$ cat src/rtl/lvdc_clk_pkg.sv
// Shared definitions for the phase-timing clock blocks.
//   phase_state_t : sequencer states (IDLE / ACTIVE / GAP)
//   cnt_width()   : width of the phase/gap down-counter
//   idx_width()   : width of a phase index
package lvdc_clk_pkg;

    typedef enum logic [1:0] {
        ST_IDLE   = 2'd0,
        ST_ACTIVE = 2'd1,
        ST_GAP    = 2'd2
    } phase_state_t;

    function automatic int max2(input int a, input int b);
        return (a > b) ? a : b;
    endfunction

    // The counter only ever holds PHASE_LEN-1 or GAP-1. It is kept at
    // least 1 bit wide so that PHASE_LEN=GAP=1 still elaborates.
    function automatic int cnt_width(input int plen, input int gap);
        return max2(1, $clog2(max2(plen, gap)));
    endfunction

    function automatic int idx_width(input int nphase);
        return max2(1, $clog2(nphase));
    endfunction

endpackage

$ cat src/rtl/phase_interlock_chk.sv
// Sticky onehot0 checker for phase-clock buses.
//   clk, rst : clock, async active-high reset
//   ph_da    : early phase enables
//   ph       : phase clocks
//   err      : set (registered) when either bus has more than one bit high;
//              only reset clears it
module phase_interlock_chk #(
    parameter int WIDTH = 4
) (
    input  logic             clk,
    input  logic             rst,
    input  logic [WIDTH-1:0] ph_da,
    input  logic [WIDTH-1:0] ph,
    output logic             err
);

    // x & (x-1) clears the lowest set bit; anything left means >1 bit high.
    function automatic logic multi_hot(input logic [WIDTH-1:0] x);
        return |(x & (x - WIDTH'(1)));
    endfunction

    logic overlap;
    assign overlap = multi_hot(ph_da) | multi_hot(ph);

    always_ff @(posedge clk or posedge rst) begin
        if (rst) err <= 1'b0;
        else     err <= err | overlap;
    end

endmodule

$ cat src/rtl/lvdc_phase_gen.sv
// N-phase non-overlapping timing-clock generator.
//   SIM_CLK, SIM_RST : clock, async active-high reset
//   BOP              : inhibit; no new phase starts while high
//   MODE             : 0 = free run, 1 = single step
//   STEP             : step request, sampled only in IDLE
//   PH_DA            : early phase enables (registered from next-state decode)
//   PH               : phase clocks, PH_DA delayed one cycle
//   PHN              : ~PH delayed one further cycle
//   PH_DRV           : FANOUT copies of each PH bit, no added latency
//   PHASE_IDX        : current or next phase index
//   CYC_DONE         : one-cycle pulse when the last phase's gap ends
//   ERR              : sticky overlap fault
module lvdc_phase_gen
    import lvdc_clk_pkg::*;
#(
    parameter int NPHASE    = 4,
    parameter int FANOUT    = 8,
    parameter int PHASE_LEN = 4,
    parameter int GAP       = 1
) (
    input  logic                         SIM_CLK,
    input  logic                         SIM_RST,
    input  logic                         BOP,
    input  logic                         MODE,
    input  logic                         STEP,
    output logic [NPHASE-1:0]            PH_DA,
    output logic [NPHASE-1:0]            PH,
    output logic [NPHASE-1:0]            PHN,
    output logic [NPHASE*FANOUT-1:0]     PH_DRV,
    output logic [idx_width(NPHASE)-1:0] PHASE_IDX,
    output logic                         CYC_DONE,
    output logic                         ERR
);

    localparam int CW = cnt_width(PHASE_LEN, GAP);
    localparam int IW = idx_width(NPHASE);
    localparam logic [CW-1:0]     LEN_LD = CW'(PHASE_LEN - 1);
    localparam logic [CW-1:0]     GAP_LD = CW'(GAP - 1);
    localparam logic [IW-1:0]     LAST   = IW'(NPHASE - 1);
    localparam logic [NPHASE-1:0] ONE    = NPHASE'(1);

    if (NPHASE < 2) begin : g_bad_nphase
        $error("lvdc_phase_gen: NPHASE must be >= 2");
    end
    if (PHASE_LEN < 1) begin : g_bad_len
        $error("lvdc_phase_gen: PHASE_LEN must be >= 1");
    end
    if (GAP < 1) begin : g_bad_gap
        $error("lvdc_phase_gen: GAP must be >= 1");
    end
    if (FANOUT < 1) begin : g_bad_fanout
        $error("lvdc_phase_gen: FANOUT must be >= 1");
    end

    phase_state_t  state, state_nxt;
    logic [CW-1:0] cnt, cnt_nxt;
    logic [IW-1:0] idx_nxt;
    logic          cyc_nxt;
    logic          start_ok;

    assign start_ok = !BOP && (!MODE || STEP);

    // The counter only decrements when non-zero, so it never wraps.
    always_comb begin
        state_nxt = state;
        cnt_nxt   = cnt;
        idx_nxt   = PHASE_IDX;
        cyc_nxt   = 1'b0;
        case (state)
            ST_IDLE: begin
                if (start_ok) begin
                    state_nxt = ST_ACTIVE;
                    cnt_nxt   = LEN_LD;
                end
            end
            ST_ACTIVE: begin
                if (cnt == '0) begin
                    state_nxt = ST_GAP;
                    cnt_nxt   = GAP_LD;
                end else begin
                    cnt_nxt = cnt - CW'(1);
                end
            end
            ST_GAP: begin
                if (cnt == '0) begin
                    idx_nxt = (PHASE_IDX == LAST) ? '0 : PHASE_IDX + IW'(1);
                    cyc_nxt = (PHASE_IDX == LAST);
                    // MODE and BOP only matter here, at a phase boundary,
                    // so a phase is never cut short.
                    if (BOP || MODE) begin
                        state_nxt = ST_IDLE;
                    end else begin
                        state_nxt = ST_ACTIVE;
                        cnt_nxt   = LEN_LD;
                    end
                end else begin
                    cnt_nxt = cnt - CW'(1);
                end
            end
            default: state_nxt = ST_IDLE;
        endcase
    end

    always_ff @(posedge SIM_CLK or posedge SIM_RST) begin
        if (SIM_RST) begin
            state     <= ST_IDLE;
            cnt       <= '0;
            PHASE_IDX <= '0;
            CYC_DONE  <= 1'b0;
            PH_DA     <= '0;
            PH        <= '0;
            PHN       <= '1;
        end else begin
            state     <= state_nxt;
            cnt       <= cnt_nxt;
            PHASE_IDX <= idx_nxt;
            CYC_DONE  <= cyc_nxt;
            // Decoded from the next state every cycle, so PH_DA rises on the
            // same edge that enters ACTIVE and cannot hold a stale value.
            PH_DA     <= (state_nxt == ST_ACTIVE) ? (ONE << idx_nxt) : '0;
            PH        <= PH_DA;
            PHN       <= ~PH;
        end
    end

    for (genvar i = 0; i < NPHASE; i++) begin : g_fan
        assign PH_DRV[i*FANOUT +: FANOUT] = {FANOUT{PH[i]}};
    end

    phase_interlock_chk #(.WIDTH(NPHASE)) u_chk (
        .clk   (SIM_CLK),
        .rst   (SIM_RST),
        .ph_da (PH_DA),
        .ph    (PH),
        .err   (ERR)
    );

endmodule

$ cat config.mk
export PLATFORM = ihp-sg13g2
export DESIGN_NAME = lvdc_phase_gen
export DESIGN_NICKNAME = d
export VERILOG_FILES = /design/src/rtl/lvdc_clk_pkg.sv /design/src/rtl/phase_interlock_chk.sv /design/src/rtl/lvdc_phase_gen.sv
export SDC_FILE = /design/constraint.sdc
export NUM_CORES = 1
export LEC_CHECK = 0
export BUFFER_PORTS_ARGS = -buffer_cell sg13g2_buf_2
export CELL_PAD_IN_SITES_DETAIL_PLACEMENT = 0
export CELL_PAD_IN_SITES_GLOBAL_PLACEMENT = 1
export CORE_MARGIN = 35
export CORE_UTILIZATION = 24
export CTS_CLUSTER_DIAMETER = 50
export DETAILED_ROUTE_END_ITERATION = 7
export PLACE_DENSITY_LB_ADDON = 0.1
export SKIP_CTS_REPAIR_TIMING = 1
export SLEW_MARGIN = 10
export SYNTH_ARGS = -nofsm -noshare
export SYNTH_HDL_FRONTEND = slang
export SYNTH_SLANG_ARGS = --single-unit
$ cat constraint.sdc
create_clock -name SIM_CLK -period 1.1 [get_ports SIM_CLK]
set_clock_uncertainty 0.1 [all_clocks]
set_input_delay 0.055 -clock SIM_CLK [delete_from_list [all_inputs] [get_ports SIM_CLK]]
set_output_delay 0.055 -clock SIM_CLK [all_outputs]
set_load 0.01 [all_outputs]
==> impl_metrics.xml, run 1 <==
<?xml version="1.0" encoding="UTF-8"?>
<metrics>
  <group name="outcome">
    <metric name="outcome" unit="">finished clean</metric>
  </group>
  <group name="layout">
    <metric name="n_diodes" unit="">0</metric>
    <metric name="layout_commonest_cell" unit="">sg13g2_buf_2</metric>
    <metric name="fillCellCount" unit="">448</metric>
    <metric name="layout.nets" unit="">140</metric>
    <metric name="final_layout_size_suffix_gt1_frac" unit="">0.489</metric>
    <metric name="sequential_cell_area" unit="sq um">980</metric>
    <metric name="flow.area_growth_from_synthesis" unit="%">23.2</metric>
    <metric name="final-instance-count-excl-fill" unit="">133</metric>
    <metric name="multi_input_gate_area" unit="sq um">397</metric>
    <metric name="layout_common_cells" unit="">sg13g2_buf_2, sg13g2_dfrbpq_1, sg13g2_inv_1</metric>
    <metric name="final_cell_area" unit="sq mm">0.00206</metric>
  </group>
  <group name="logic_synthesis">
    <metric name="postSynthRegisterBits" unit="">20</metric>
    <metric name="syn_area_per_cell" unit="sq um">16.4</metric>
    <metric name="syn-num-nets" unit="">107</metric>
    <metric name="dominant_combinational_cell_family_by_area_after_synthesis" unit="">buffers and inverters</metric>
    <metric name="synth-compound-area-share" unit="">0.0661</metric>
    <metric name="synth_top_cell_area_share" unit="">0.585</metric>
    <metric name="synthCells" unit="">102</metric>
    <metric name="post_synth_main_area_contributors" unit="">sg13g2_dfrbpq_1, sg13g2_buf_1, sg13g2_inv_1, sg13g2_o21ai_1, sg13g2_nor3_1</metric>
    <metric name="post_synth_and_or_nand_nor_area_fraction" unit="">0.145</metric>
    <metric name="synth.cell_area" unit="sq mm">0.00167</metric>
    <metric name="synth-xor-area-share" unit="">0.0260</metric>
    <metric name="share_of_synthesized_area_spent_on_multiplexers" unit="">0</metric>
    <metric name="synth_cell_type_count" unit="">20</metric>
    <metric name="synthDominantAreaCellType" unit="">sg13g2_dfrbpq_1</metric>
    <metric name="synthFlopType" unit="">sg13g2_dfrbpq_1</metric>
    <metric name="synth_warnings" unit="">1</metric>
    <metric name="yosysSeqAreaShare" unit="">0.585</metric>
  </group>
  <group name="worst_setup_path">
    <metric name="setup.worst_path.start_class" unit="">flip-flop</metric>
    <metric name="launching_point_of_the_worst_reg2reg_path" unit="">state[0]$_DFF_PP0_</metric>
    <metric name="worst-endpoint-arrival" unit="ns">0.94</metric>
    <metric name="critical_path_required" unit="ns">1.05</metric>
    <metric name="r2r_setup_slack" unit="ns">0.12</metric>
    <metric name="worstRegToRegCells" unit="">4</metric>
    <metric name="worstPathMaxFanout" unit="">6</metric>
    <metric name="timing.setup.critical_path_class" unit="">flip-flop to flip-flop</metric>
    <metric name="crit_path_capture_type" unit="">flip-flop</metric>
    <metric name="reg2reg_to" unit="">PH_DA[3]$_DFF_PP0_</metric>
  </group>
  <group name="power">
    <metric name="seqPwrFrac" unit="">0.545</metric>
    <metric name="power.density_cell_area" unit="mW/mm^2">1310</metric>
    <metric name="power.total" unit="W">0.00271</metric>
    <metric name="p_leak" unit="nW">293</metric>
    <metric name="clkPwrFrac" unit="">0.117</metric>
    <metric name="switching_share" unit="">0.290</metric>
    <metric name="vdd_drop_max" unit="uV">5590</metric>
    <metric name="netSwitchingPower" unit="W">0.000785</metric>
    <metric name="internal_power" unit="W">0.00192</metric>
    <metric name="comb_power_share" unit="">0.338</metric>
  </group>
  <group name="global_routing">
    <metric name="first_pass_grt_wire_length" unit="mm">5.82</metric>
    <metric name="pin_count_of_the_biggest_net_entering_global_routing" unit="">9</metric>
    <metric name="grt_pass1_vias" unit="">690</metric>
    <metric name="grt_overflow" unit="">0</metric>
    <metric name="globalRouteTotalUtil" unit="">0.0244</metric>
    <metric name="number_of_antenna_violations_at_the_first_check_in_global_routing" unit="">0</metric>
  </group>
  <group name="cts">
    <metric name="cts.clk_slew.worst_paths" unit="ns">0.04</metric>
    <metric name="max-clock-path-buffers" unit="">2</metric>
    <metric name="clock_latency" unit="ns">0.19</metric>
    <metric name="tritoncts" unit="">done</metric>
    <metric name="tritoncts_num_sinks" unit="">20</metric>
    <metric name="clock_h_tree_levels" unit="">2</metric>
    <metric name="cts.root.buffer_cell" unit="">sg13g2_buf_4</metric>
    <metric name="cts-buffers-inserted" unit="">5</metric>
  </group>
  <group name="sta">
    <metric name="tns" unit="ns">0</metric>
    <metric name="fin_hold_ws" unit="ns">0.00715</metric>
    <metric name="final.period_utilization" unit="">0.895</metric>
    <metric name="fmax" unit="MHz">1020</metric>
    <metric name="slew_viol_final" unit="">0</metric>
    <metric name="fanout_violations" unit="">0</metric>
    <metric name="hold_violations" unit="">0</metric>
    <metric name="max_slew_margin" unit="">0.900</metric>
    <metric name="post-route-min-period" unit="ns">0.985</metric>
    <metric name="worst_pin_slew" unit="ns">0.251</metric>
    <metric name="grt_setup_unrepaired" unit="">no</metric>
    <metric name="setup-violations-final" unit="">0</metric>
  </group>
  <group name="floorplan">
    <metric name="overall_die_width" unit="microns">154</metric>
    <metric name="die_area" unit="sq mm">0.0236</metric>
    <metric name="number_of_tap_instances" unit="">0</metric>
    <metric name="die_y" unit="microns">154</metric>
    <metric name="boundaryPins" unit="">53</metric>
    <metric name="row_count" unit="">21</metric>
    <metric name="core_region_area" unit="sq mm">0.00659</metric>
    <metric name="initial_core_utilization" unit="">0.254</metric>
  </group>
  <group name="route">
    <metric name="ant_nets" unit="">0</metric>
    <metric name="drc" unit="">0</metric>
    <metric name="detailroute.via_count" unit="">670</metric>
    <metric name="route.final.wire_length" unit="mm">4.27</metric>
    <metric name="drt-vias-per-instance" unit="">5.04</metric>
    <metric name="drt_iter0_markers" unit="">24</metric>
    <metric name="detail_route.first_pass.iterations" unit="">4</metric>
    <metric name="avgRoutedWirePerCell" unit="microns">32.1</metric>
  </group>
  <group name="run">
    <metric name="max-cap-violations" unit="">0</metric>
  </group>
  <group name="placement">
    <metric name="place.gp.congestion" unit="">0.560</metric>
    <metric name="hpwlAfterDp" unit="mm">3.66</metric>
    <metric name="numPlacedInstances" unit="">128</metric>
    <metric name="port_buffers" unit="">52</metric>
    <metric name="dpl-instance-area" unit="sq mm">0.00199</metric>
  </group>
  <group name="hold_path">
    <metric name="worst_hold_path.endpoint" unit="">cnt[1]$_DFFE_PP0P_</metric>
    <metric name="worstHoldStart" unit="">STEP</metric>
    <metric name="number_of_stages_on_the_worst_hold_path" unit="">3</metric>
    <metric name="worstHoldPathType" unit="">primary input to flip-flop</metric>
  </group>
</metrics>
## area by class of cell
type / instances / share of cell area
Inverter: 12 / 0.0317
Clock buffer: 5 / 0.0352
Timing Repair Buffer: 58 / 0.266
Multi-Input combinational cell: 38 / 0.193
Sequential cell: 20 / 0.475
## power groups by stage
stage / clock network, W / registers [W] / logic (W)
floorplan: 0 / 0.00149 / 0.000515
global route: 0.000360 / 0.00150 / 0.00102
global placement: 0 / 0.00149 / 0.000963
detailed placement: 0 / 0.00149 / 0.000953
CTS: 0.000334 / 0.00148 / 0.000956
finish: 0.000318 / 0.00148 / 0.000914
## critical path: stages, from the launching register on
cell and delay (ns):
sg13g2_dfrbpq_1 0.21, sg13g2_nand2b_2 0.13, sg13g2_nor3_2 0.17, sg13g2_xnor2_1 0.15, sg13g2_nor3_1 0.09
## synth_stat cells (2+ instances only)
library cell	instances
sg13g2_nand4_1	2
sg13g2_nand2b_1	3
sg13g2_dfrbpq_1	20
sg13g2_nor2b_1	2
sg13g2_nor2_1	2
sg13g2_nand2_1	2
sg13g2_buf_1	32
sg13g2_nor3_1	4
sg13g2_a21oi_1	3
sg13g2_xnor2_1	2
sg13g2_or3_2	2
sg13g2_a221oi_1	2
sg13g2_nand3_1	3
sg13g2_inv_1	12
sg13g2_o21ai_1	6
## through the flow
step                      utilization  setup WS (ns)
after detailed placement        0.302          0.139
after floorplan                     -          0.225
after global placement          0.302          0.164
after CTS                       0.313          0.110
final                           0.313          0.115
after global routing            0.313         0.0342
## sequential cells by signal, summed over array words and instances (netlist names)
register / count
CYC_DONE: 1
PH: 4
PHASE_IDX: 2
PHN: 4
PH_DA: 4
cnt: 2
state: 2
u_chk.err: 1
## cell families after synthesis
family / after synthesis
buffers and inverters: 44
AND/OR/NAND/NOR: 24
flip-flops: 20
AO/OA/AOI/OAI: 11
XOR/XNOR: 3
## metal layers
layer / GRT usage / part of all wire / routed length [microns] / up-vias
Metal1: - / - / - / 378
Metal2: 0.0569 / 0.55 / 2350 / 290
Metal5: 0 / 0 / 0 / -
Metal4: 0 / 0.00070 / 3 / 0
Metal3: 0.0421 / 0.45 / 1920 / 2
## worst max-delay path by stage
stage	from	end	slack (ns)
2_1_floorplan	cnt[0]$_DFFE_PP0P_	PH_DA[1]$_DFF_PP0_	0.23
3_3_place_gp	state[0]$_DFF_PP0_	PH_DA[3]$_DFF_PP0_	0.16
3_5_place_dp	state[0]$_DFF_PP0_	PH_DA[3]$_DFF_PP0_	0.14
4_1_cts	state[0]$_DFF_PP0_	PH_DA[3]$_DFF_PP0_	0.11
5_1_grt	state[0]$_DFF_PP0_	PH_DA[3]$_DFF_PP0_	0.03
6_report	state[0]$_DFF_PP0_	PH_DA[3]$_DFF_PP0_	0.12
Power figures use the tool's default switching activity.
==> inputs of run 2 (changes only) <==
- PLACE_DENSITY_LB_ADDON: 0.1 -> 0.12
==> run 2 against run 1 <==
Against the previous run:
- worst setup slack improved by 0.0087 ns
- register-to-register slack is essentially flat
- sequential cell count is the same
- first-iteration DRC count decreased by 54%
- maximum frequency grew 0.90%
- die area stayed put
- largest power group unchanged
- utilization fell by 0.36 points
- via count increased by 2.2%
==> impl_metrics.xml, run 2 (synthesis results as in run 1) <==
<?xml version="1.0" encoding="UTF-8"?>
<metrics>
  <group name="worst_setup_path">
    <metric name="path_delay_family" unit="">simple AND/OR/NAND/NOR gates</metric>
    <metric name="slowest_stage" unit="">sg13g2_dfrbpq_1</metric>
    <metric name="worstRegToRegCells" unit="">4</metric>
    <metric name="critical_path_buf_inv_count" unit="">0</metric>
    <metric name="worstSetupPathDepth" unit="">4</metric>
    <metric name="critical_path_required" unit="ns">1.05</metric>
    <metric name="crit_path_capture_type" unit="">flip-flop</metric>
    <metric name="setup.worst_path.start_class" unit="">flip-flop</metric>
    <metric name="worstPathMaxFanout" unit="">6</metric>
    <metric name="cp_slowest_stage_delay" unit="ns">0.21</metric>
    <metric name="timing.setup.critical_path_class" unit="">flip-flop to flip-flop</metric>
    <metric name="crit_path_cell_trace" unit="">nand2b_2 -&gt; nor3_2 -&gt; xnor2_1 -&gt; nor3_1</metric>
    <metric name="worst-endpoint-arrival" unit="ns">0.93</metric>
  </group>
  <group name="global_routing">
    <metric name="grt_overflow" unit="">0</metric>
    <metric name="globalRouteTotalUtil" unit="">0.0250</metric>
    <metric name="number_of_antenna_violations_at_the_first_check_in_global_routing" unit="">0</metric>
    <metric name="first_pass_grt_wire_length" unit="mm">6.07</metric>
    <metric name="grt_pass1_vias" unit="">752</metric>
    <metric name="pin_count_of_the_biggest_net_entering_global_routing" unit="">9</metric>
  </group>
  <group name="power">
    <metric name="power.density_cell_area" unit="mW/mm^2">1330</metric>
    <metric name="power.total" unit="W">0.00271</metric>
    <metric name="vdd_drop_max" unit="uV">6440</metric>
    <metric name="p_leak" unit="nW">294</metric>
  </group>
  <group name="sta">
    <metric name="hold_violations" unit="">0</metric>
    <metric name="grt_setup_unrepaired" unit="">no</metric>
    <metric name="fmax" unit="MHz">1020</metric>
    <metric name="post-route-min-period" unit="ns">0.976</metric>
    <metric name="tns" unit="ns">0</metric>
    <metric name="slew_viol_final" unit="">0</metric>
    <metric name="worst_pin_slew" unit="ns">0.185</metric>
    <metric name="setup-violations-final" unit="">0</metric>
    <metric name="final.period_utilization" unit="">0.887</metric>
    <metric name="fanout_violations" unit="">0</metric>
    <metric name="max_slew_margin" unit="">0.926</metric>
  </group>
  <group name="route">
    <metric name="avgRoutedWirePerCell" unit="microns">32.2</metric>
    <metric name="drc" unit="">0</metric>
    <metric name="drt-vias-per-instance" unit="">5.11</metric>
    <metric name="detail_route.first_pass.iterations" unit="">2</metric>
    <metric name="route.final.wire_length" unit="mm">4.31</metric>
    <metric name="detailroute.wirelength.metal3" unit="mm">2.36</metric>
    <metric name="drt_iter0_markers" unit="">11</metric>
    <metric name="detailroute.via_count" unit="">685</metric>
    <metric name="ant_nets" unit="">0</metric>
    <metric name="wl_metal2" unit="mm">1.95</metric>
    <metric name="route.metal4.wl" unit="microns">0</metric>
  </group>
  <group name="floorplan">
    <metric name="row_count" unit="">21</metric>
    <metric name="overall_die_width" unit="microns">154</metric>
    <metric name="die_y" unit="microns">154</metric>
    <metric name="initial_core_utilization" unit="">0.254</metric>
    <metric name="number_of_tap_instances" unit="">0</metric>
    <metric name="core_region_area" unit="sq mm">0.00659</metric>
    <metric name="die_area" unit="sq mm">0.0236</metric>
    <metric name="boundaryPins" unit="">53</metric>
  </group>
  <group name="layout">
    <metric name="n_diodes" unit="">0</metric>
    <metric name="fillCellCount" unit="">451</metric>
    <metric name="biggestRegsByFlops" unit="">PHN (4), PH (4), PH_DA (4)</metric>
    <metric name="flow.area_growth_from_synthesis" unit="%">21.8</metric>
    <metric name="sequential_cell_area" unit="sq um">980</metric>
    <metric name="multi_input_gate_area" unit="sq um">397</metric>
    <metric name="final-instance-count-excl-fill" unit="">134</metric>
    <metric name="layout_commonest_cell" unit="">sg13g2_buf_2</metric>
    <metric name="final_layout_size_suffix_gt1_frac" unit="">0.478</metric>
    <metric name="layout_common_cells" unit="">sg13g2_buf_2, sg13g2_dfrbpq_1, sg13g2_inv_1</metric>
    <metric name="layout.nets" unit="">141</metric>
  </group>
  <group name="outcome">
    <metric name="outcome" unit="">finished clean</metric>
  </group>
  <group name="placement">
    <metric name="port_buffers" unit="">52</metric>
    <metric name="numPlacedInstances" unit="">129</metric>
    <metric name="place.gp.congestion" unit="">0.583</metric>
    <metric name="hpwlAfterDp" unit="mm">3.70</metric>
  </group>
  <group name="cts">
    <metric name="clock_h_tree_levels" unit="">2</metric>
    <metric name="cts.clk_slew.worst_paths" unit="ns">0.04</metric>
    <metric name="clock_latency" unit="ns">0.18</metric>
    <metric name="tritoncts" unit="">done</metric>
    <metric name="max-clock-path-buffers" unit="">2</metric>
    <metric name="tritoncts_num_sinks" unit="">20</metric>
    <metric name="cts.root.buffer_cell" unit="">sg13g2_buf_4</metric>
    <metric name="cts-buffers-inserted" unit="">5</metric>
  </group>
  <group name="hold_path">
    <metric name="number_of_stages_on_the_worst_hold_path" unit="">3</metric>
    <metric name="worstHoldPathType" unit="">primary input to flip-flop</metric>
  </group>
  <group name="run">
    <metric name="max-cap-violations" unit="">0</metric>
  </group>
</metrics>
-- run 2: cell count changes in the layout (fill, tap and decap cells not counted), sizes merged --
cell | previous run | this run
buf | 63 | 64
-- run 2: metrics by stage --
step	hold WS, ns	area (sq um)	util	setup WS [ns]
5_1_grt	0.00483	2040	0.309	0.0223
6_report	0.00276	2040	0.309	0.124
3_3_place_gp	0.123	1970	0.298	0.152
2_1_floorplan	0.102	1670	-	0.225
4_1_cts	-0.00162	2040	0.309	0.114
3_5_place_dp	0.124	1970	0.298	0.130
-- run 2: metal layers --
metal,track usage,share of wire
Metal5,0,0
Metal4,0,0
Metal3,0.0497,0.55
Metal2,0.0499,0.45
-- run 2: area by class of cell --
class / instances / area share
clock buffer: 5 / 0.0356
inverter: 12 / 0.0320
sequential: 20 / 0.480
timing repair buffer: 59 / 0.257
multi-input combinational: 38 / 0.195
-- run 2: worst paths after layout --
| check | startpoint | slack, ns | end |
|---|---|---|---|
| setup / recovery | state[0]$_DFF_PP0_ | 0.12 | PH_DA[1]$_DFF_PP0_ |
| hold / removal | STEP | 0.003 | cnt[1]$_DFFE_PP0P_ |
| setup reg to reg | state[0]$_DFF_PP0_ | 0.12 | PH_DA[1]$_DFF_PP0_ |
| hold reg to reg | PH_DA[0]$_DFF_PP0_ | 0.13 | PH[0]$_DFF_PP0_ |
| max in group asynchronous | SIM_RST | 0.63 | state[1]$_DFF_PP0_ |
| min in group asynchronous | SIM_RST | 0.06 | PH[2]$_DFF_PP0_ |
-- run 2: worst min-delay path, stage by stage --
cell            delay [ns]
sg13g2_buf_2          0.06
sg13g2_o21ai_1        0.07
sg13g2_nand3_1        0.04
-- run 2: where the power goes --
group	switching (W)	internal, W	total, W
Combinational	0.000494	0.000435	0.000929
Clock	0.000155	0.000167	0.000322
Sequential	0.000147	0.00132	0.00146
Total	0.000796	0.00192	0.00271
